This run uses the IHP SG13G2 PDK with a modified .lib file. The gates' delay, capacitance and power values were changed, so the results differ from those of the original IHP SG13G2. The other PDK files (.lef, .gds, wire RC) are unchanged.

==> src/rtl/arith_pkg.sv <==
// Shared definitions for the bit-serial arithmetic cells: the FSM state
// encoding, the default operand width and the bit-counter width helper.
package arith_pkg;

    // Operand width used when an instance does not override it.
    localparam int DEFAULT_WIDTH = 8;

    // Control states of the serial datapath.
    typedef enum logic [1:0] {
        IDLE  = 2'd0,
        SHIFT = 2'd1,
        DONE  = 2'd2
    } state_e;

    // Width of a counter that must hold 0 .. width-1.
    // Never narrower than one bit, so WIDTH=1 still gets a real register.
    function automatic int cnt_width(input int width);
        if (width <= 1) begin
            return 1;
        end else begin
            return $clog2(width);
        end
    endfunction

endpackage : arith_pkg

==> src/rtl/full_adder.sv <==
// One-bit full adder. It is the addition sibling of the half-subtractor
// cell and carries no state, so it can be reused in any serial datapath.
module full_adder (
    input  logic a,
    input  logic b,
    input  logic cin,
    output logic s,
    output logic cout
);

    // Sum is the three-input parity; carry is the three-input majority.
    always_comb begin
        s    = a ^ b ^ cin;
        cout = (a & b) | (a & cin) | (b & cin);
    end

endmodule : full_adder

==> src/rtl/serial_adder.sv <==
// Bit-serial WIDTH-bit adder. The operands are accepted over a valid/ready
// handshake and added LSB-first, one bit per clock, through one full_adder
// and a carry flop. The sum and carry-out are offered on a second valid/ready
// handshake and stay stable until the consumer takes them.
module serial_adder
    import arith_pkg::*;
#(
    parameter int WIDTH = DEFAULT_WIDTH
) (
    input  logic             clk,
    input  logic             rst_n,
    input  logic             in_valid,
    output logic             in_ready,
    input  logic [WIDTH-1:0] a,
    input  logic [WIDTH-1:0] b,
    output logic             out_valid,
    input  logic             out_ready,
    output logic [WIDTH-1:0] sum,
    output logic             carry
);

    localparam int             CW       = cnt_width(WIDTH);
    localparam logic [CW-1:0]  CNT_LAST = CW'(WIDTH - 1);
    localparam logic [CW-1:0]  CNT_ONE  = CW'(1);

    state_e            state_q,     state_d;
    logic [WIDTH-1:0]  opa_sr_q,    opa_sr_d;
    logic [WIDTH-1:0]  opb_sr_q,    opb_sr_d;
    logic [WIDTH-1:0]  sum_sr_q,    sum_sr_d;
    logic              c_q,         c_d;
    logic [CW-1:0]     cnt_q,       cnt_d;
    logic              in_ready_q,  in_ready_d;
    logic              out_valid_q, out_valid_d;

    logic              fa_s;
    logic              fa_cout;
    logic [WIDTH-1:0]  sum_shifted;

    // The single adder cell works on the current LSBs and the running carry.
    full_adder u_full_adder (
        .a    (opa_sr_q[0]),
        .b    (opb_sr_q[0]),
        .cin  (c_q),
        .s    (fa_s),
        .cout (fa_cout)
    );

    // New sum bit enters at the MSB so that after WIDTH steps the first
    // (least significant) bit has travelled down to bit 0. A one-bit sum has
    // nothing to shift, so it simply takes the new bit.
    generate
        if (WIDTH == 1) begin : g_sum_one
            assign sum_shifted = fa_s;
        end else begin : g_sum_wide
            assign sum_shifted = {fa_s, sum_sr_q[WIDTH-1:1]};
        end
    endgenerate

    // Next-state and datapath decode. The ready/valid flags are derived from
    // the next state so that they come straight out of flops.
    always_comb begin
        state_d  = state_q;
        opa_sr_d = opa_sr_q;
        opb_sr_d = opb_sr_q;
        sum_sr_d = sum_sr_q;
        c_d      = c_q;
        cnt_d    = cnt_q;

        case (state_q)
            IDLE: begin
                if (in_valid) begin
                    opa_sr_d = a;
                    opb_sr_d = b;
                    c_d      = 1'b0;
                    cnt_d    = '0;
                    state_d  = SHIFT;
                end
            end

            SHIFT: begin
                opa_sr_d = opa_sr_q >> 1;
                opb_sr_d = opb_sr_q >> 1;
                sum_sr_d = sum_shifted;
                c_d      = fa_cout;
                cnt_d    = cnt_q + CNT_ONE;
                if (cnt_q == CNT_LAST) begin
                    state_d = DONE;
                end
            end

            DONE: begin
                // Result is held untouched until the consumer accepts it.
                if (out_ready) begin
                    state_d = IDLE;
                end
            end

            default: begin
                state_d = IDLE;
            end
        endcase

        in_ready_d  = (state_d == IDLE);
        out_valid_d = (state_d == DONE);
    end

    // All state in one register bank; reset discards any operation in flight.
    always_ff @(posedge clk or negedge rst_n) begin
        if (!rst_n) begin
            state_q     <= IDLE;
            opa_sr_q    <= '0;
            opb_sr_q    <= '0;
            sum_sr_q    <= '0;
            c_q         <= 1'b0;
            cnt_q       <= '0;
            in_ready_q  <= 1'b1;
            out_valid_q <= 1'b0;
        end else begin
            state_q     <= state_d;
            opa_sr_q    <= opa_sr_d;
            opb_sr_q    <= opb_sr_d;
            sum_sr_q    <= sum_sr_d;
            c_q         <= c_d;
            cnt_q       <= cnt_d;
            in_ready_q  <= in_ready_d;
            out_valid_q <= out_valid_d;
        end
    end

    assign in_ready  = in_ready_q;
    assign out_valid = out_valid_q;
    assign sum       = sum_sr_q;
    assign carry     = c_q;

endmodule : serial_adder

==> config.mk <==
export PLATFORM = ihp-sg13g2
export DESIGN_NAME = serial_adder
export DESIGN_NICKNAME = d
export VERILOG_FILES = /design/src/rtl/arith_pkg.sv /design/src/rtl/full_adder.sv /design/src/rtl/serial_adder.sv
export SDC_FILE = /design/constraint.sdc
export NUM_CORES = 1
export LEC_CHECK = 0
export BUFFER_PORTS_ARGS = -buffer_cell sg13g2_buf_2
export CELL_PAD_IN_SITES_DETAIL_PLACEMENT = 0
export CELL_PAD_IN_SITES_GLOBAL_PLACEMENT = 1
export CORE_MARGIN = 20
export CORE_UTILIZATION = 45
export DETAILED_ROUTE_END_ITERATION = 12
export HOLD_SLACK_MARGIN = 0.05
export LIB_FILES = /design/modified/sg13g2_stdcell_typ_1p20V_25C.lib
export MAX_ROUTING_LAYER = Metal4
export PLACE_DENSITY = 0.88
export SLEW_MARGIN = 20
export SYNTH_ARGS = -nofsm -noshare
export SYNTH_HDL_FRONTEND = slang
export SYNTH_HIERARCHICAL = 1
export SYNTH_SLANG_ARGS = --single-unit
export TNS_END_PERCENT = 10
==> constraint.sdc <==
create_clock -name clk -period 1.5 [get_ports clk]
set_input_delay 0.075 -clock clk [delete_from_list [all_inputs] [get_ports clk]]
set_output_delay 0.075 -clock clk [all_outputs]
set_load 0.03 [all_outputs]
==> ihp-sg13g2_excerpts/config.mk <==
# From ihp-sg13g2/config.mk (excerpt)
# The design's config.mk overrides what is set with ?=.
export DONT_USE_CELLS += \
sg13g2_lgcp_1 \
sg13g2_sighold \
sg13g2_slgcp_1 \
sg13g2_dfrbp_2
export MIN_ROUTING_LAYER    ?= Metal2
export MAX_ROUTING_LAYER    ?= Metal5
==> ihp-sg13g2_excerpts/tech.lef <==
# From ihp-sg13g2/lef/sg13g2_tech.lef (excerpt)
LAYER Metal1
  TYPE ROUTING ;
  DIRECTION HORIZONTAL ;
  PITCH 0.42 ;
  WIDTH 0.16 ;
END Metal1
LAYER Metal2
  TYPE ROUTING ;
  DIRECTION VERTICAL ;
  PITCH 0.48 ;
  WIDTH 0.20 ;
END Metal2
LAYER Metal3
  TYPE ROUTING ;
  DIRECTION HORIZONTAL ;
  PITCH 0.42 ;
  WIDTH 0.20 ;
END Metal3
LAYER Metal4
  TYPE ROUTING ;
  DIRECTION VERTICAL ;
  PITCH 0.48 ;
  WIDTH 0.20 ;
END Metal4
LAYER Metal5
  TYPE ROUTING ;
  DIRECTION HORIZONTAL ;
  PITCH 0.42 ;
  WIDTH 0.20 ;
END Metal5
# From ihp-sg13g2/lef/sg13g2_stdcell.lef (excerpt)
SITE CoreSite
  CLASS CORE ;
  SIZE 0.48 BY 3.78 ;
END CoreSite
==> ihp-sg13g2_excerpts/setRC.tcl <==
# From ihp-sg13g2/setRC.tcl (excerpt)
# kohm/um and pF/um, for estimates until the routed wires are extracted.
set_layer_rc -layer Metal2 -resistance 2.53519E-03 -capacitance 1.69121E-04
set_layer_rc -layer Metal3 -resistance 1.54329E-03 -capacitance 1.82832E-04
set_layer_rc -layer Metal4 -resistance 6.31424E-04 -capacitance 1.66454E-04
set_layer_rc -layer Metal5 -resistance 6.84051E-04 -capacitance 8.57431E-05
set_wire_rc -signal -resistance 2.07259E-03 -capacitance 1.73072E-04
set_wire_rc -clock -resistance 2.48603E-03 -capacitance 1.44812E-04
==> ihp-sg13g2_excerpts/modified/cells.lib <==
/* modified .lib: these are not the original PDK's values */
/* An excerpt, not the whole library; the values are the modified ones that the flow read. It holds,
   for a selection of cell families, the type with the most total area after synthesis of the first
   run. It also covers part of the worst setup path after synthesis of the first run. Some of that
   path's arcs have their delay table, with only the index points near the path's slews and loads.
   Of an arc's conditions, only those that set its delay on the path are kept. The other tables are
   samples, cut to their first index points. Other cells, attributes and tables are omitted. */
/* /design/modified/sg13g2_stdcell_typ_1p20V_25C.lib (modified) */
library (sg13g2_stdcell_typ_1p20V_25C) {
  delay_model : table_lookup;
  capacitive_load_unit (1,pf);
  leakage_power_unit : "1pW";
  time_unit : "1ns";
  voltage_unit : "1V";
  nom_voltage : 1.2;
  power_lut_template (POWER_7x7ds1) {
    variable_1 : input_transition_time;
    variable_2 : total_output_net_capacitance;
  }
  lu_table_template (TIMING_DELAY_7x7ds1) {
    variable_1 : input_net_transition;
    variable_2 : total_output_net_capacitance;
  }
  power_lut_template (passive_POWER_7x1ds1) {
    variable_1 : input_transition_time;
  }
  cell (sg13g2_a22oi_1) {
    area : 10.8486;
    cell_leakage_power : 68.0439;
    pin (Y) {
      direction : "output";
      function : "!((A1*A2)+(B1*B2))";
      max_capacitance : 0.3;
      timing () {
        related_pin : "A1";
        timing_sense : negative_unate;
        timing_type : combinational;
        cell_rise (TIMING_DELAY_7x7ds1) {
          index_1 ("0.0186, 0.0966, 0.174");
          index_2 ("0.001, 0.0234");
          values ( \
            "0.0427195, 0.146585", \
            "0.0648021, 0.172896", \
            "0.0779339, 0.194797" \
          );
        }
      }
      internal_power () {
        related_pin : "B2";
        rise_power (POWER_7x7ds1) {
          index_1 ("0.0186, 0.0966, 0.174");
          index_2 ("0.001, 0.0234, 0.039");
          values ( \
            "0.00326769, 0.00357625, 0.00356135", \
            "0.00293329, 0.00329071, 0.003367", \
            "0.00299947, 0.0032662, 0.00325542" \
          );
        }
      }
    }
    pin (A1) {
      direction : "input";
      capacitance : 0.00297947;
      rise_capacitance : 0.00295735;
      fall_capacitance : 0.00300158;
    }
    pin (A2) {
      direction : "input";
      capacitance : 0.00297186;
      rise_capacitance : 0.00302118;
      fall_capacitance : 0.00292256;
    }
    pin (B1) {
      direction : "input";
      capacitance : 0.00291636;
      rise_capacitance : 0.00304805;
      fall_capacitance : 0.00278467;
    }
    pin (B2) {
      direction : "input";
      capacitance : 0.00289477;
      rise_capacitance : 0.00295564;
      fall_capacitance : 0.00283392;
    }
  }
  cell (sg13g2_and2_1) {
    area : 9.072;
    cell_leakage_power : 60.5484;
    pin (X) {
      direction : "output";
      function : "(A*B)";
      max_capacitance : 0.3;
      timing () {
        related_pin : "A";
        timing_sense : positive_unate;
        timing_type : combinational;
        cell_rise (TIMING_DELAY_7x7ds1) {
          index_1 ("0.0186, 0.0966, 0.174");
          index_2 ("0.001, 0.0234");
          values ( \
            "0.0649715, 0.13238", \
            "0.0965175, 0.16488", \
            "0.117219, 0.186391" \
          );
        }
      }
    }
    pin (A) {
      direction : "input";
      capacitance : 0.00183064;
      rise_capacitance : 0.00183195;
      fall_capacitance : 0.00182933;
    }
    pin (B) {
      direction : "input";
      capacitance : 0.00182601;
      rise_capacitance : 0.00186444;
      fall_capacitance : 0.00178757;
    }
  }
  cell (sg13g2_buf_2) {
    area : 9.072;
    pin (X) {
      direction : "output";
      function : "A";
      max_capacitance : 0.6;
      timing () {
        related_pin : "A";
        timing_sense : positive_unate;
        timing_type : combinational;
        cell_rise (TIMING_DELAY_7x7ds1) {
          index_1 ("0.0966, 0.174");
          index_2 ("0.001, 0.0468");
          values ( \
            "0.0804172, 0.141662", \
            "0.10125, 0.163769" \
          );
        }
      }
    }
    pin (A) {
      direction : "input";
      capacitance : 0.00201683;
      rise_capacitance : 0.00205051;
      fall_capacitance : 0.00198315;
    }
  }
  cell (sg13g2_buf_4) {
    area : 14.5152;
    cell_leakage_power : 158.556;
    pin (X) {
      direction : "output";
      function : "A";
      max_capacitance : 1.2;
      timing () {
        related_pin : "A";
        timing_sense : positive_unate;
        timing_type : combinational;
        cell_fall (TIMING_DELAY_7x7ds1) {
          index_1 ("0.0186, 0.0966");
          index_2 ("0.001, 0.0936, 0.156");
          values ( \
            "0.0537024, 0.108916, 0.139371", \
            "0.0858668, 0.141947, 0.172537" \
          );
        }
      }
    }
    pin (A) {
      direction : "input";
      capacitance : 0.00285066;
      rise_capacitance : 0.00297158;
      fall_capacitance : 0.00272973;
    }
  }
  cell (sg13g2_dfrbpq_1) {
    area : 48.9888;
    cell_leakage_power : 209.312;
    pin (Q) {
      direction : "output";
      function : "IQ";
      max_capacitance : 0.3;
      timing () {
        related_pin : "CLK";
        timing_sense : non_unate;
        timing_type : rising_edge;
        cell_fall (TIMING_DELAY_7x7ds1) {
          index_1 ("0.0186, 0.0966, 0.174");
          index_2 ("0.0234, 0.039, 0.0648");
          values ( \
            "0.188206, 0.219358, 0.270773", \
            "0.222168, 0.253443, 0.304831", \
            "0.244896, 0.276137, 0.327509" \
          );
        }
      }
    }
    pin (CLK) {
      direction : "input";
      capacitance : 0.00202187;
      rise_capacitance : 0.00216763;
      fall_capacitance : 0.00185181;
      internal_power () {
        rise_power (passive_POWER_7x1ds1) {
          index_1 ("0.0186, 0.0966");
          values ( \
            "0.0123724, 0.0119398" \
          );
        }
      }
    }
    pin (D) {
      direction : "input";
      capacitance : 0.00103632;
      rise_capacitance : 0.00102896;
      fall_capacitance : 0.0010437;
    }
    pin (RESET_B) {
      direction : "input";
      capacitance : 0.00371326;
      rise_capacitance : 0.00372051;
      fall_capacitance : 0.00370722;
    }
    ff (IQ,IQN) {
      clear : "RESET_B'";
      clocked_on : "CLK";
      next_state : "D";
    }
  }
  cell (sg13g2_inv_1) {
    area : 5.4432;
    cell_leakage_power : 52.9227;
    pin (Y) {
      direction : "output";
      function : "!(A)";
      max_capacitance : 0.3;
      timing () {
        related_pin : "A";
        timing_sense : negative_unate;
        timing_type : combinational;
        cell_rise (TIMING_DELAY_7x7ds1) {
          index_1 ("0.0186, 0.0966");
          index_2 ("0.001, 0.0234");
          values ( \
            "0.0252946, 0.104423", \
            "0.0489951, 0.156676" \
          );
        }
      }
    }
    pin (A) {
      direction : "input";
      capacitance : 0.0030395;
      rise_capacitance : 0.00309435;
      fall_capacitance : 0.00298465;
    }
  }
  cell (sg13g2_mux2_1) {
    area : 18.144;
    cell_leakage_power : 160.12;
    pin (X) {
      direction : "output";
      function : "(!S*A0)+(S*A1)";
      max_capacitance : 0.3;
      timing () {
        related_pin : "S";
        timing_sense : negative_unate;
        timing_type : combinational;
        when : "(A0 * !A1)";
        cell_fall (TIMING_DELAY_7x7ds1) {
          index_1 ("0.0186, 0.0966");
          index_2 ("0.001, 0.0234, 0.039");
          values ( \
            "0.108113, 0.159654, 0.187833", \
            "0.134154, 0.185638, 0.213912" \
          );
        }
      }
      internal_power () {
        related_pin : "S";
        rise_power (POWER_7x7ds1) {
          index_1 ("0.0186, 0.0966");
          index_2 ("0.001, 0.0234, 0.039");
          values ( \
            "0.00953061, 0.00993024, 0.00995911", \
            "0.0094347, 0.00981407, 0.00987539" \
          );
        }
      }
    }
    pin (A0) {
      direction : "input";
      capacitance : 0.00208541;
      rise_capacitance : 0.00211726;
      fall_capacitance : 0.00205356;
    }
    pin (A1) {
      direction : "input";
      capacitance : 0.00216346;
      rise_capacitance : 0.00219518;
      fall_capacitance : 0.00213174;
    }
    pin (S) {
      direction : "input";
      capacitance : 0.00378773;
      rise_capacitance : 0.00382244;
      fall_capacitance : 0.00375302;
    }
  }
  cell (sg13g2_nand2_1) {
    area : 7.2576;
    cell_leakage_power : 52.8096;
    pin (Y) {
      direction : "output";
      function : "!(A*B)";
      max_capacitance : 0.3;
      timing () {
        related_pin : "A";
        timing_sense : negative_unate;
        timing_type : combinational;
        cell_rise (TIMING_DELAY_7x7ds1) {
          index_1 ("0.0186, 0.0966");
          index_2 ("0.001, 0.0234");
          values ( \
            "0.0240811, 0.0920719", \
            "0.0463279, 0.137284" \
          );
        }
      }
    }
    pin (A) {
      direction : "input";
      capacitance : 0.00251076;
      rise_capacitance : 0.00254705;
      fall_capacitance : 0.00247447;
    }
    pin (B) {
      direction : "input";
      capacitance : 0.00259096;
      rise_capacitance : 0.00269355;
      fall_capacitance : 0.00248837;
    }
  }
  cell (sg13g2_nor2b_2) {
    area : 12.7008;
    cell_leakage_power : 105.135;
    pin (Y) {
      direction : "output";
      function : "!(A+!B_N)";
      max_capacitance : 0.6;
      timing () {
        related_pin : "A";
        timing_sense : negative_unate;
        timing_type : combinational;
        cell_rise (TIMING_DELAY_7x7ds1) {
          index_1 ("0.0186, 0.0966, 0.174");
          index_2 ("0.001, 0.0468, 0.078");
          values ( \
            "0.0399385, 0.216993, 0.33422", \
            "0.0666969, 0.262916, 0.380324", \
            "0.0802142, 0.306569, 0.425651" \
          );
        }
      }
    }
    pin (A) {
      direction : "input";
      capacitance : 0.0061821;
      rise_capacitance : 0.0063525;
      fall_capacitance : 0.00601171;
    }
    pin (B_N) {
      direction : "input";
      capacitance : 0.00292171;
      rise_capacitance : 0.00297027;
      fall_capacitance : 0.00287315;
    }
  }
  cell (sg13g2_o21ai_1) {
    area : 9.072;
    cell_leakage_power : 89.9144;
    pin (Y) {
      direction : "output";
      function : "!((A1+A2)*B1)";
      max_capacitance : 0.3;
      timing () {
        related_pin : "A1";
        timing_sense : negative_unate;
        timing_type : combinational;
        cell_rise (TIMING_DELAY_7x7ds1) {
          index_1 ("0.0186, 0.0966");
          index_2 ("0.001, 0.0234, 0.039");
          values ( \
            "0.0795414, 0.266116, 0.393871", \
            "0.113464, 0.304678, 0.43277" \
          );
        }
      }
    }
    pin (A1) {
      direction : "input";
      capacitance : 0.0023938;
      rise_capacitance : 0.00245957;
      fall_capacitance : 0.00232803;
    }
    pin (A2) {
      direction : "input";
      capacitance : 0.00237183;
      rise_capacitance : 0.00250455;
      fall_capacitance : 0.0022391;
    }
    pin (B1) {
      direction : "input";
      capacitance : 0.00227884;
      rise_capacitance : 0.00234273;
      fall_capacitance : 0.00221494;
    }
  }
  cell (sg13g2_or2_1) {
    area : 9.072;
    cell_leakage_power : 60.8944;
    pin (X) {
      direction : "output";
      function : "(A+B)";
      max_capacitance : 0.3;
      timing () {
        related_pin : "A";
        timing_sense : positive_unate;
        timing_type : combinational;
        cell_rise (TIMING_DELAY_7x7ds1) {
          index_1 ("0.0186, 0.0966");
          index_2 ("0.001, 0.0234, 0.039");
          values ( \
            "0.057494, 0.124788, 0.169089", \
            "0.095401, 0.163229, 0.207584" \
          );
        }
      }
    }
    pin (A) {
      direction : "input";
      capacitance : 0.00241938;
      rise_capacitance : 0.00241011;
      fall_capacitance : 0.00242863;
    }
    pin (B) {
      direction : "input";
      capacitance : 0.00225118;
      rise_capacitance : 0.00230198;
      fall_capacitance : 0.00220036;
    }
  }
  cell (sg13g2_xnor2_1) {
    area : 14.5152;
    cell_leakage_power : 155.814;
    pin (Y) {
      direction : "output";
      function : "!(A^B)";
      max_capacitance : 0.3;
      timing () {
        related_pin : "A";
        timing_sense : non_unate;
        timing_type : combinational;
        cell_rise (TIMING_DELAY_7x7ds1) {
          index_1 ("0.0186, 0.0966");
          index_2 ("0.001, 0.0234, 0.039");
          values ( \
            "0.0614676, 0.210649, 0.312272", \
            "0.0925897, 0.246999, 0.349033" \
          );
        }
      }
    }
    pin (A) {
      direction : "input";
      capacitance : 0.0059591;
      rise_capacitance : 0.00599428;
      fall_capacitance : 0.00592392;
    }
    pin (B) {
      direction : "input";
      capacitance : 0.00539361;
      rise_capacitance : 0.00541619;
      fall_capacitance : 0.00537103;
    }
  }
}
Results with the modified .lib:
* Cells and area after synthesis of the first run, for the excerpt's cell types
** Instances and area
- dfrbpq_1 :: count 31, area of all instances 1518.7 µm²
- a22oi_1 :: count 30, area of all instances 325.5 µm²
- mux2_1 :: count 11, area of all instances 199.6 µm²
- o21ai_1 :: count 20, area of all instances 181.4 µm²
- nand2_1 :: count 5, area of all instances 36.3 µm²
- buf_4 :: count 2, area of all instances 29.0 µm²
- xnor2_1 :: count 2, area of all instances 29.0 µm²
- buf_2 :: count 3, area of all instances 27.2 µm²
- inv_1 :: count 5, area of all instances 27.2 µm²
- nor2b_2 :: count 2, area of all instances 25.4 µm²
- or2_1 :: count 2, area of all instances 18.1 µm²
- and2_1 :: count 1, area of all instances 9.1 µm²
- types not in the excerpt (9) :: count 14, area of all instances 137.9 µm²
- all cells :: count 128, area of all instances 2564.4 µm²

* Slew, load and delay along the worst setup path after synthesis of the first run
No wires, ideal clock.
** Launch
- Path kind :: register to register
- Clock arrival at the launching flip-flop :: 0.0000 ns
** Arc by arc
- dfrbpq_1 :: pins CLK to Q, edge in and out rise to fall, slew at the input 0.0000 ns, load capacitance 0.0327 pF, arc delay 0.1987 ns
- buf_4 :: pins A to X, edge in and out fall to fall, slew at the input 0.0958 ns, load capacitance 0.0198 pF, arc delay 0.0969 ns
- nor2b_2 :: pins A to Y, edge in and out fall to rise, slew at the input 0.0279 ns, load capacitance 0.0178 pF, arc delay 0.1090 ns
- buf_2 :: pins A to X, edge in and out rise to rise, slew at the input 0.1189 ns, load capacitance 0.0357 pF, arc delay 0.1332 ns
- mux2_1 :: pins S to X, edge in and out rise to fall, slew at the input 0.0725 ns, load capacitance 0.0010 pF, arc delay 0.1262 ns
** End of the path
- Arrival time :: 0.6640 ns
- Required time :: 1.3925 ns
- Setup slack :: 0.7285 ns

Results with the modified .lib:
==> results of run 1 <==
## area by class of cell
type,count,area share
Inverter,5,0.009096
Sequential cell,31,0.5076
Multi-Input combinational cell,83,0.3069
Timing Repair Buffer,46,0.1298
Clock buffer,10,0.04669
## state kept, by name (all words and copies together) (netlist names)
| name | flops |
|---|---|
| opa_sr_q | 8 |
| state_q | 1 |
| cnt_q | 3 |
| sum | 8 |
| carry | 1 |
| opb_sr_q | 8 |
| out_valid | 1 |
| in_ready | 1 |
## worst register-to-register path, stage by stage, from the launching register on
cell	delay [ns]
dfrbpq_1	0.22
buf_1	0.15
nor2b_2	0.17
buf_1	0.17
a22oi_1	0.07
o21ai_1	0.11
## cell usage after synthesis
cell type,instances
a21o_1,1
a21oi_1,1
a22oi_1,30
and2_1,1
buf_1,3
buf_2,3
buf_4,2
buf_8,1
dfrbpq_1,31
inv_1,5
mux2_1,11
nand2_1,5
nand2b_1,1
nand3_1,1
nand4_1,2
nor2_1,3
nor2b_1,1
nor2b_2,2
o21ai_1,20
or2_1,2
xnor2_1,2
## stage by stage
stage	worst slack [ns]	hold slack, ns	instance area (sq um)	total power, mW
final	0.5119	0.07136	2992	3.040
after floorplan	0.7285	0.1623	2566	2.500
after CTS	0.5274	0.06341	2992	3.064
after detailed placement	0.5201	0.2450	2852	2.736
after global placement	0.5509	0.2397	2852	2.701
after global routing	0.4289	0.05293	2992	3.194
## power breakdown
group	switching [mW]	internal, mW
registers	0.169	1.79
logic	0.405	0.358
clock network	0.148	0.173
total	0.723	2.32
## routing by layer
| metal | track usage | wire length [um] | vias up |
|---|---|---|---|
| Metal2 | 0.1313 | 2486 | 542 |
| Metal1 | - | - | 597 |
| Metal5 | - | 0 | - |
| Metal3 | 0.07034 | 1940 | 38 |
| Metal4 | 0 | 146 | 0 |
## final timing paths
| kind | startpoint | to | depth (start not counted) |
|---|---|---|---|
| worst max-delay path | out_valid | opa_sr_q[5] | 5 |
| worst min-delay path | rst_n | opa_sr_q[0] | 1 |
| worst max register to register | out_valid | opa_sr_q[5] | 5 |
| worst min register to register | sum[0] | sum[0] | 1 |
| max in group asynchronous | rst_n | opb_sr_q[1] | 3 |
| min in group clk | a[0] | opa_sr_q[0] | 3 |
## kinds of logic after synthesis
family,after synthesis
buffers and inverters,14
and+or+nand+nor,18
AOI/OAI and AO/OA,52
DFF,31
muxes,11
xor gates and xnor gates,2
==> results.ini, run 1 <==
[yosys]
synth.area.top_cells = dfrbpq_1 59%, a22oi_1 13%, mux2_1 7.8%
ys_types = 21
ys_ff_latch = 31
muxShareOfSynthArea = 0.07783
ys_warn_count = 4
synth-compound-area-share = 0.2062
yosys.area_share.simple = 0.06226
avgSynthCellArea_sq_um = 20.04
synth_comb_area_leader = compound AO/OA/AOI/OAI gates
mappedNetlistArea_sq_um = 2566
synth_xor_area_frac = 0.01132
synth_top_area_frac = 0.5922
synth_nets = 148
netlist_instances = 128
synth_area_leader_cell = dfrbpq_1
yosysSeqAreaShare = 0.5922

[clocking]
clock_sinks = 31
clockBufferDepth = 2
cts_buffers = 9
root_buffer = buf_4
cts_resized = 0
clkLatencyLatePin_ns = 0.17
post_cts.repair.setup_buffers = 0
clk_pin_slew_worst_paths_ns = 0.03
holdBufCountCts = 0
cts_tree = done
htree_levels = 3

[hold_path]
hold_class = input port to async pin

[grt]
grt_max_degree = 9
grt_pass1_vias = 1131
grt_first_pass_wirelength_um = 7056
antenna_found_initial = 0
grt_overflow = 0
grtUsageTotal = 0.06754

[power_and_ir_drop]
peakVddDrop_v = 0.008881
power.leakage_nw = 132.3
powerDensity_nw_per_um2 = 1016

[placement]
portBuffers = 30
dp_hpwl_um = 3529
gp_congestion = 0.6437
place_inst = 165

[detailed_routing]
dr.pass1.iters = 4
drc = 0
vias_per_cell = 6.726
drt_iter0_drc = 83
vias = 1177
wire_per_inst_um = 26.13
ant_nets = 0
wirelength_um = 4573

[critical_path]
critical_path.slowest_cell = dfrbpq_1
cpLargestDelayFamily = buffers and inverters
path_cells = buf_1 > nor2b_2 > buf_1 > a22oi_1 > o21ai_1
crit_path_frequent_cell = buf_1
cp_max_fo = 8
critPathBufInv = 2
max_stage_delay_ns = 0.22
r2r_setup_slack_ns = 0.51
required_ns = 1.55
crit_type = flop to flop
arrival_ns = 1.04
critPathLaunchType = flop
endpoint_kind = flop

[sta]
tns_ns = 0
drv_fanout = 0
rsz0062_at_grt = false
setup_viol = 0
slew_violations = 0
slew_headroom = 0.9351
max_slew.worst_pin.slew_ns = 0.1628
finalHoldViolCount = 0
fin_crit_ns = 0.9881
fmax_mhz = 1012
post-route-period-util = 0.6588
finClkSkew_ns = 0.002902

[layout]
final_nets = 196
n_antenna_cell = 0
drive_gt1_frac = 0.2400
final_cell_mix = 31 x dfrbpq_1, 31 x buf_2, 30 x a22oi_1, 20 x o21ai_1, 16 x buf_1
fillers = 297
utilization = 0.5563
seqCellArea_sq_um = 1519
area_delta_synth_final_pct = 16.62
multi_input_area_sq_um = 918.1
stdcell_count = 175

[die]
coreArea_sq_um = 5378
io-pin-count = 31
start_util = 0.4771
rows = 19
die_width_um = 115.5
dieArea_sq_um = 13340
die_y_um = 115.5
tapCellCount = 0

[status]
outcome = complete, no violations

[flow_run]
maxCapViolCount = 0

Power figures use the tool's default switching activity.
==> run 2, diff against run 1 <==
CORE_UTILIZATION = 44   (was 45)
PLACE_DENSITY = 0.86   (was 0.88)
clock period = 1 ns   (was 1.5 ns; I/O delays follow)
Results with the modified .lib:
==> results.ini, run 2 (synthesis results as in run 1) <==
[clocking]
htree_levels = 3  ; unchanged
holdBufCountCts = 0  ; unchanged
root_buffer = buf_4  ; unchanged
clock_sinks = 31  ; unchanged
cts_resized = 0  ; unchanged
clk_pin_slew_worst_paths_ns = 0.03  ; about the same
cts_tree = done  ; unchanged
clkLatencyLatePin_ns = 0.17  ; about the same
clockBufferDepth = 2  ; unchanged
post_cts.repair.setup_buffers = 0  ; unchanged
cts_buffers = 9  ; unchanged

[power_and_ir_drop]
powerDensity_nw_per_um2 = 1524  ; was 1016 nW/um^2
power.leakage_nw = 137.0  ; was 132.3 nW
comb_power_share = 0.255  ; was 0.251
peakVddDrop_v = 0.01418  ; was 0.008881 V
pwr-share-seq = 0.638  ; was 0.643
swShare = 0.2396  ; was 0.2378
switchingPower_mw = 1.097  ; was 0.7228 mW
clock_power_share = 0.107  ; was 0.106
internal_power_mw = 3.481  ; was 2.317 mW

[layout]
stdcell_count = 176  ; was 175
drive_gt1_frac = 0.2500  ; was 0.2400
area_delta_synth_final_pct = 17.04  ; was 16.62%
final_nets = 197  ; was 196
final_cell_mix = 33 x buf_2, 31 x dfrbpq_1, 30 x a22oi_1, 20 x o21ai_1, 15 x buf_1  ; was 31 x dfrbpq_1, 31 x buf_2, 30 x a22oi_1, 20 x o21ai_1, 16 x buf_1
n_antenna_cell = 0  ; unchanged
layout_commonest_cell = buf_2

[detailed_routing]
vias_per_cell = 6.619  ; was 6.726
wirelength_um = 4742  ; was 4573 um
vias = 1165  ; was 1177
drc = 0  ; unchanged
wire_per_inst_um = 26.94  ; was 26.13 um
dr.pass1.iters = 4  ; unchanged
drt_iter0_drc = 71  ; was 83
ant_nets = 0  ; unchanged

[die]
die_width_um = 116.4  ; was 115.5 um
start_util = 0.4710  ; was 0.4771
dieArea_sq_um = 13540  ; was 13340 sq um
rows = 19  ; unchanged
coreArea_sq_um = 5447  ; was 5378 sq um
tapCellCount = 0  ; unchanged
die_y_um = 116.4  ; was 115.5 um
io-pin-count = 31  ; unchanged

[grt]
grt_use_metal3 = 0.08021  ; was 0.07034
grt_overflow = 0  ; unchanged
grt_use_metal2 = 0.1317  ; was 0.1313
top_usage_layer = Metal2  ; unchanged
grt_first_pass_wirelength_um = 7588  ; was 7056 um
grt_util_metal4 = 0  ; unchanged
grtUsageTotal = 0.07161  ; was 0.06754
grt_max_degree = 9  ; unchanged
antenna_found_initial = 0  ; unchanged
grt_pass1_vias = 1176  ; was 1131

[sta]
max_slew.worst_pin.slew_ns = 0.1673  ; was 0.1628 ns
drv_fanout = 0  ; unchanged
finClkSkew_ns = 0.003489  ; was 0.002902 ns
rsz0062_at_grt = false  ; unchanged
fmax_mhz = 1221  ; was 1012 MHz
fin_crit_ns = 0.8193  ; was 0.9881 ns
setup_viol = 0  ; unchanged
hold_slack_ns = 0.06118  ; was 0.07136 ns
post-route-period-util = 0.8193  ; was 0.6588
finalHoldViolCount = 0  ; unchanged
slew_headroom = 0.9333  ; was 0.9351
slew_violations = 0  ; unchanged
tns_ns = 0  ; unchanged

[critical_path]
max_stage_delay_ns = 0.22  ; about the same
cpLargestDelayFamily = flip-flops  ; was buffers and inverters
arrival_ns = 0.89  ; was 1.04 ns
critPathBufInv = 1  ; was 2
endpoint_kind = flop  ; unchanged
path_cells = nor2b_2 > buf_1 > mux2_1  ; was buf_1 > nor2b_2 > buf_1 > a22oi_1 > o21ai_1
cp_max_fo = 8  ; unchanged
critical_path.slowest_cell = dfrbpq_1  ; unchanged
crit_type = flop to flop  ; unchanged
required_ns = 1.07  ; was 1.55 ns
critPathLaunchType = flop  ; unchanged

[hold_path]
hold_class = input port to async pin  ; unchanged

[placement]
dp_hpwl_um = 3680  ; was 3529 um
portBuffers = 30  ; unchanged
place_inst = 166  ; was 165
gp_congestion = 0.6433  ; was 0.6437

[flow_run]
maxCapViolCount = 0  ; unchanged

[status]
outcome = complete, no violations  ; unchanged

## run 2: cell types whose count changed in the layout (fill, tap and decap cells not counted)
cell and change:
buf_1 -1, buf_2 +2
## run 2: through the flow
step                worst slack, ns    util  cell area, sq um  power, mW
floorplan                    0.2285       -              2566      3.750
global placement             0.2481  0.5257              2863      4.057
detailed placement           0.1850  0.5257              2863      4.108
CTS                          0.1753  0.5513              3003      4.609
global route                 0.1118  0.5513              3003      4.811
finish                       0.1807  0.5513              3003      4.578
## run 2: worst reg2reg max path, stage by stage, from the launching register on
cell	delay (ns)
dfrbpq_1	0.22
nor2b_2	0.17
buf_1	0.18
mux2_1	0.15
## run 2: layer usage
metal,wire (um),vias up
Metal5,0,-
Metal4,127,0
Metal3,2037,34
Metal2,2576,532
Metal1,-,599
## run 2: path summary, 6_finish.rpt
path                                start           to  slack (ns)  depth (start not counted)
worst max-delay path            out_valid       sum[7]        0.18                          3
worst max register to register  out_valid       sum[7]        0.18                          3
min in group clk                     a[3]  opa_sr_q[3]        0.06                          3
max in group asynchronous           rst_n       sum[7]        0.64                          3
worst min register to register     sum[0]       sum[0]        0.27                          1
worst min-delay path                rst_n  opb_sr_q[4]        0.06                          1
## run 2: power groups by stage
stage | Clock, mW | Combinational (mW) | Sequential (mW)
after detailed placement | 0 | 1.16 | 2.94
after global routing | 0.547 | 1.29 | 2.98
after CTS | 0.501 | 1.18 | 2.93
final | 0.489 | 1.17 | 2.92
after floorplan | 0 | 0.721 | 3.03
after global placement | 0 | 1.14 | 2.92
## run 2: cell type report
class / instances / area (sq um)
inverters: 5 / 27.22
flip-flops and latches: 31 / 1519
fillers: 291 / 2444
clock buffers: 10 / 139.7
multi-input cells: 83 / 918.1
repair buffers: 47 / 399.2
==> run 3, diff against run 2 <==
clock period = 0.8 ns   (was 1 ns; I/O delays follow)
Results with the modified .lib:
==> results.ini, run 3 (synthesis results as in run 1) <==
[status]
outcome = complete, no violations  ; unchanged

[sta]
drv_fanout = 0  ; unchanged
tns_ns = 0  ; unchanged
slew_headroom = 0.9368  ; was 0.9333
fmax_mhz = 1382  ; was 1221 MHz
slew_violations = 0  ; unchanged
setup_viol = 0  ; unchanged
post-route-period-util = 0.9043  ; was 0.8193
finalHoldViolCount = 0  ; unchanged
rsz0062_at_grt = false  ; unchanged
max_slew.worst_pin.slew_ns = 0.1585  ; was 0.1673 ns
fin_crit_ns = 0.7234  ; was 0.8193 ns
finClkSkew_ns = 0.002885  ; was 0.003489 ns

[layout]
drive_gt1_frac = 0.2678  ; was 0.2500
n_antenna_cell = 0  ; unchanged
stdcell_count = 183  ; was 176
final_nets = 204  ; was 197
area_delta_synth_final_pct = 20.44  ; was 17.04%
multi_input_area_sq_um = 918.1  ; unchanged
fillers = 316  ; was 291
layout_commonest_cell = buf_2  ; unchanged
seqCellArea_sq_um = 1520  ; was 1519 sq um
final_cell_mix = 37 x buf_2, 30 x a22oi_1, 30 x dfrbpq_1, 20 x o21ai_1, 15 x buf_1  ; was 33 x buf_2, 31 x dfrbpq_1, 30 x a22oi_1, 20 x o21ai_1, 15 x buf_1

[power_and_ir_drop]
clock_power_share = 0.106  ; was 0.107
powerDensity_nw_per_um2 = 1864  ; was 1524 nW/um^2
total_power_mw = 5.758  ; was 4.578 mW
pwr-share-seq = 0.635  ; was 0.638
power.leakage_nw = 127.4  ; was 137.0 nW
swShare = 0.2380  ; was 0.2396
internal_power_mw = 4.388  ; was 3.481 mW
comb_power_share = 0.259  ; was 0.255
peakVddDrop_v = 0.01105  ; was 0.01418 V
switchingPower_mw = 1.370  ; was 1.097 mW

[clocking]
cts_buffers = 9  ; unchanged
cts_tree = done  ; unchanged
clock_sinks = 31  ; unchanged
clkLatencyLatePin_ns = 0.17  ; about the same
clk_pin_slew_worst_paths_ns = 0.03  ; about the same
htree_levels = 3  ; unchanged
root_buffer = buf_4  ; unchanged
clockBufferDepth = 2  ; unchanged

[detailed_routing]
wirelength_um = 4716  ; was 4742 um
drc = 0  ; unchanged
dr.pass1.iters = 4  ; unchanged
drt_iter0_drc = 67  ; was 71
vias_per_cell = 6.437  ; was 6.619
vias = 1178  ; was 1165
ant_nets = 0  ; unchanged
wire_per_inst_um = 25.77  ; was 26.94 um

[die]
rows = 19  ; unchanged
die_width_um = 116.4  ; unchanged
coreArea_sq_um = 5447  ; unchanged
io-pin-count = 31  ; unchanged
tapCellCount = 0  ; unchanged
dieArea_sq_um = 13540  ; unchanged
start_util = 0.4710  ; unchanged
die_y_um = 116.4  ; unchanged

[hold_path]
hold_class = input port to flop  ; was input port to async pin

[flow_run]
maxCapViolCount = 0  ; unchanged

[critical_path]
reg2reg_depth = 4  ; was 3
reg2reg_from = out_valid  ; unchanged
critPathBufInv = 1  ; unchanged
crit_end = opa_sr_q[4]  ; was sum[7]
cp-startpoint = out_valid  ; unchanged
path_cells = nor2b_2 > buf_1 > a22oi_1 > o21ai_1  ; was nor2b_2 > buf_1 > mux2_1
cp_max_fo = 7  ; was 8
path_depth = 4  ; was 3
r2r_setup_slack_ns = 0.08  ; was 0.18 ns
rr_endpoint = opa_sr_q[4]  ; was sum[7]
required_ns = 0.85  ; was 1.07 ns
arrival_ns = 0.77  ; was 0.89 ns
max_stage_delay_ns = 0.19  ; was 0.22 ns
critPathLaunchType = flop  ; unchanged
cpLargestDelayFamily = flip-flops  ; unchanged
critical_path.slowest_cell = dfrbpq_1  ; unchanged
endpoint_kind = flop  ; unchanged
crit_type = flop to flop  ; unchanged

[grt]
grt_max_degree = 9  ; unchanged
grt_first_pass_wirelength_um = 7819  ; was 7588 um
antenna_found_initial = 0  ; unchanged
grtUsageTotal = 0.07182  ; was 0.07161
grt_pass1_vias = 1282  ; was 1176
grt_overflow = 0  ; unchanged

[placement]
portBuffers = 30  ; unchanged
dp_hpwl_um = 3693  ; was 3680 um
place_inst = 170  ; was 166
gp_congestion = 0.6446  ; was 0.6433

run 3: area by class of cell:
class | count | share of cell area
flip-flops and latches | 31 | 0.4921
multi-input cells | 83 | 0.2971
repair buffers | 54 | 0.1568
clock buffers | 10 | 0.04521
inverters | 5 | 0.008808
run 3: timing repair:
action | in CTS | in global routing
resized for setup | 0 | 6
setup buffers | 0 | 0
hold buffers | 2 | 1
setup endpoints to repair | 0 | 17
endpoints found under the hold margin | 2 | 1
run 3: power groups by stage:
stage               sequential, mW  combinational [mW]  clock (mW)
global route                  3.73                1.65       0.692
global placement              3.65                1.43           0
CTS                           3.66                1.49       0.629
floorplan                     3.79               0.901           0
finish                        3.66                1.49       0.610
detailed placement            3.68                1.48           0
run 3: how the worst min path moves through the flow:
stage | startpoint | end | slack, ns | depth (start not counted)
after floorplan | rst_n | carry | 0.13 | 0
after global placement | b[3] | opb_sr_q[3] | 0.22 | 3
after detailed placement | a[3] | opa_sr_q[3] | 0.22 | 3
after CTS | rst_n | opb_sr_q[5] | 0.05 | 1
after global routing | b[0] | opb_sr_q[0] | 0.05 | 3
final | b[3] | opb_sr_q[3] | 0.06 | 3
run 3: per-layer routing:
metal / wire length, um / vias to the layer above / global-route usage
Metal4: 42 / 0 / 0
Metal5: 0 / - / -
Metal1: - / 611 / -
Metal3: 2166 / 6 / 0.08333
Metal2: 2507 / 561 / 0.1282
run 3: metrics by stage:
step	setup slack (ns)	util	area, sq um	hold WS [ns]
2_1_floorplan	0.02848	-	2566	0.1273
3_3_place_gp	0.06064	0.5306	2890	0.2191
3_5_place_dp	0.02947	0.5306	2890	0.2222
4_1_cts	0.02022	0.5623	3063	0.05053
5_1_grt	0.01298	0.5673	3090	0.05367
6_report	0.07655	0.5673	3090	0.05785
run 3: worst register-to-register path, stage delays in order (launching register included):
cell and delay (ns):
dfrbpq_1 0.19, nor2b_2 0.10, buf_1 0.14, a22oi_1 0.06, o21ai_1 0.10
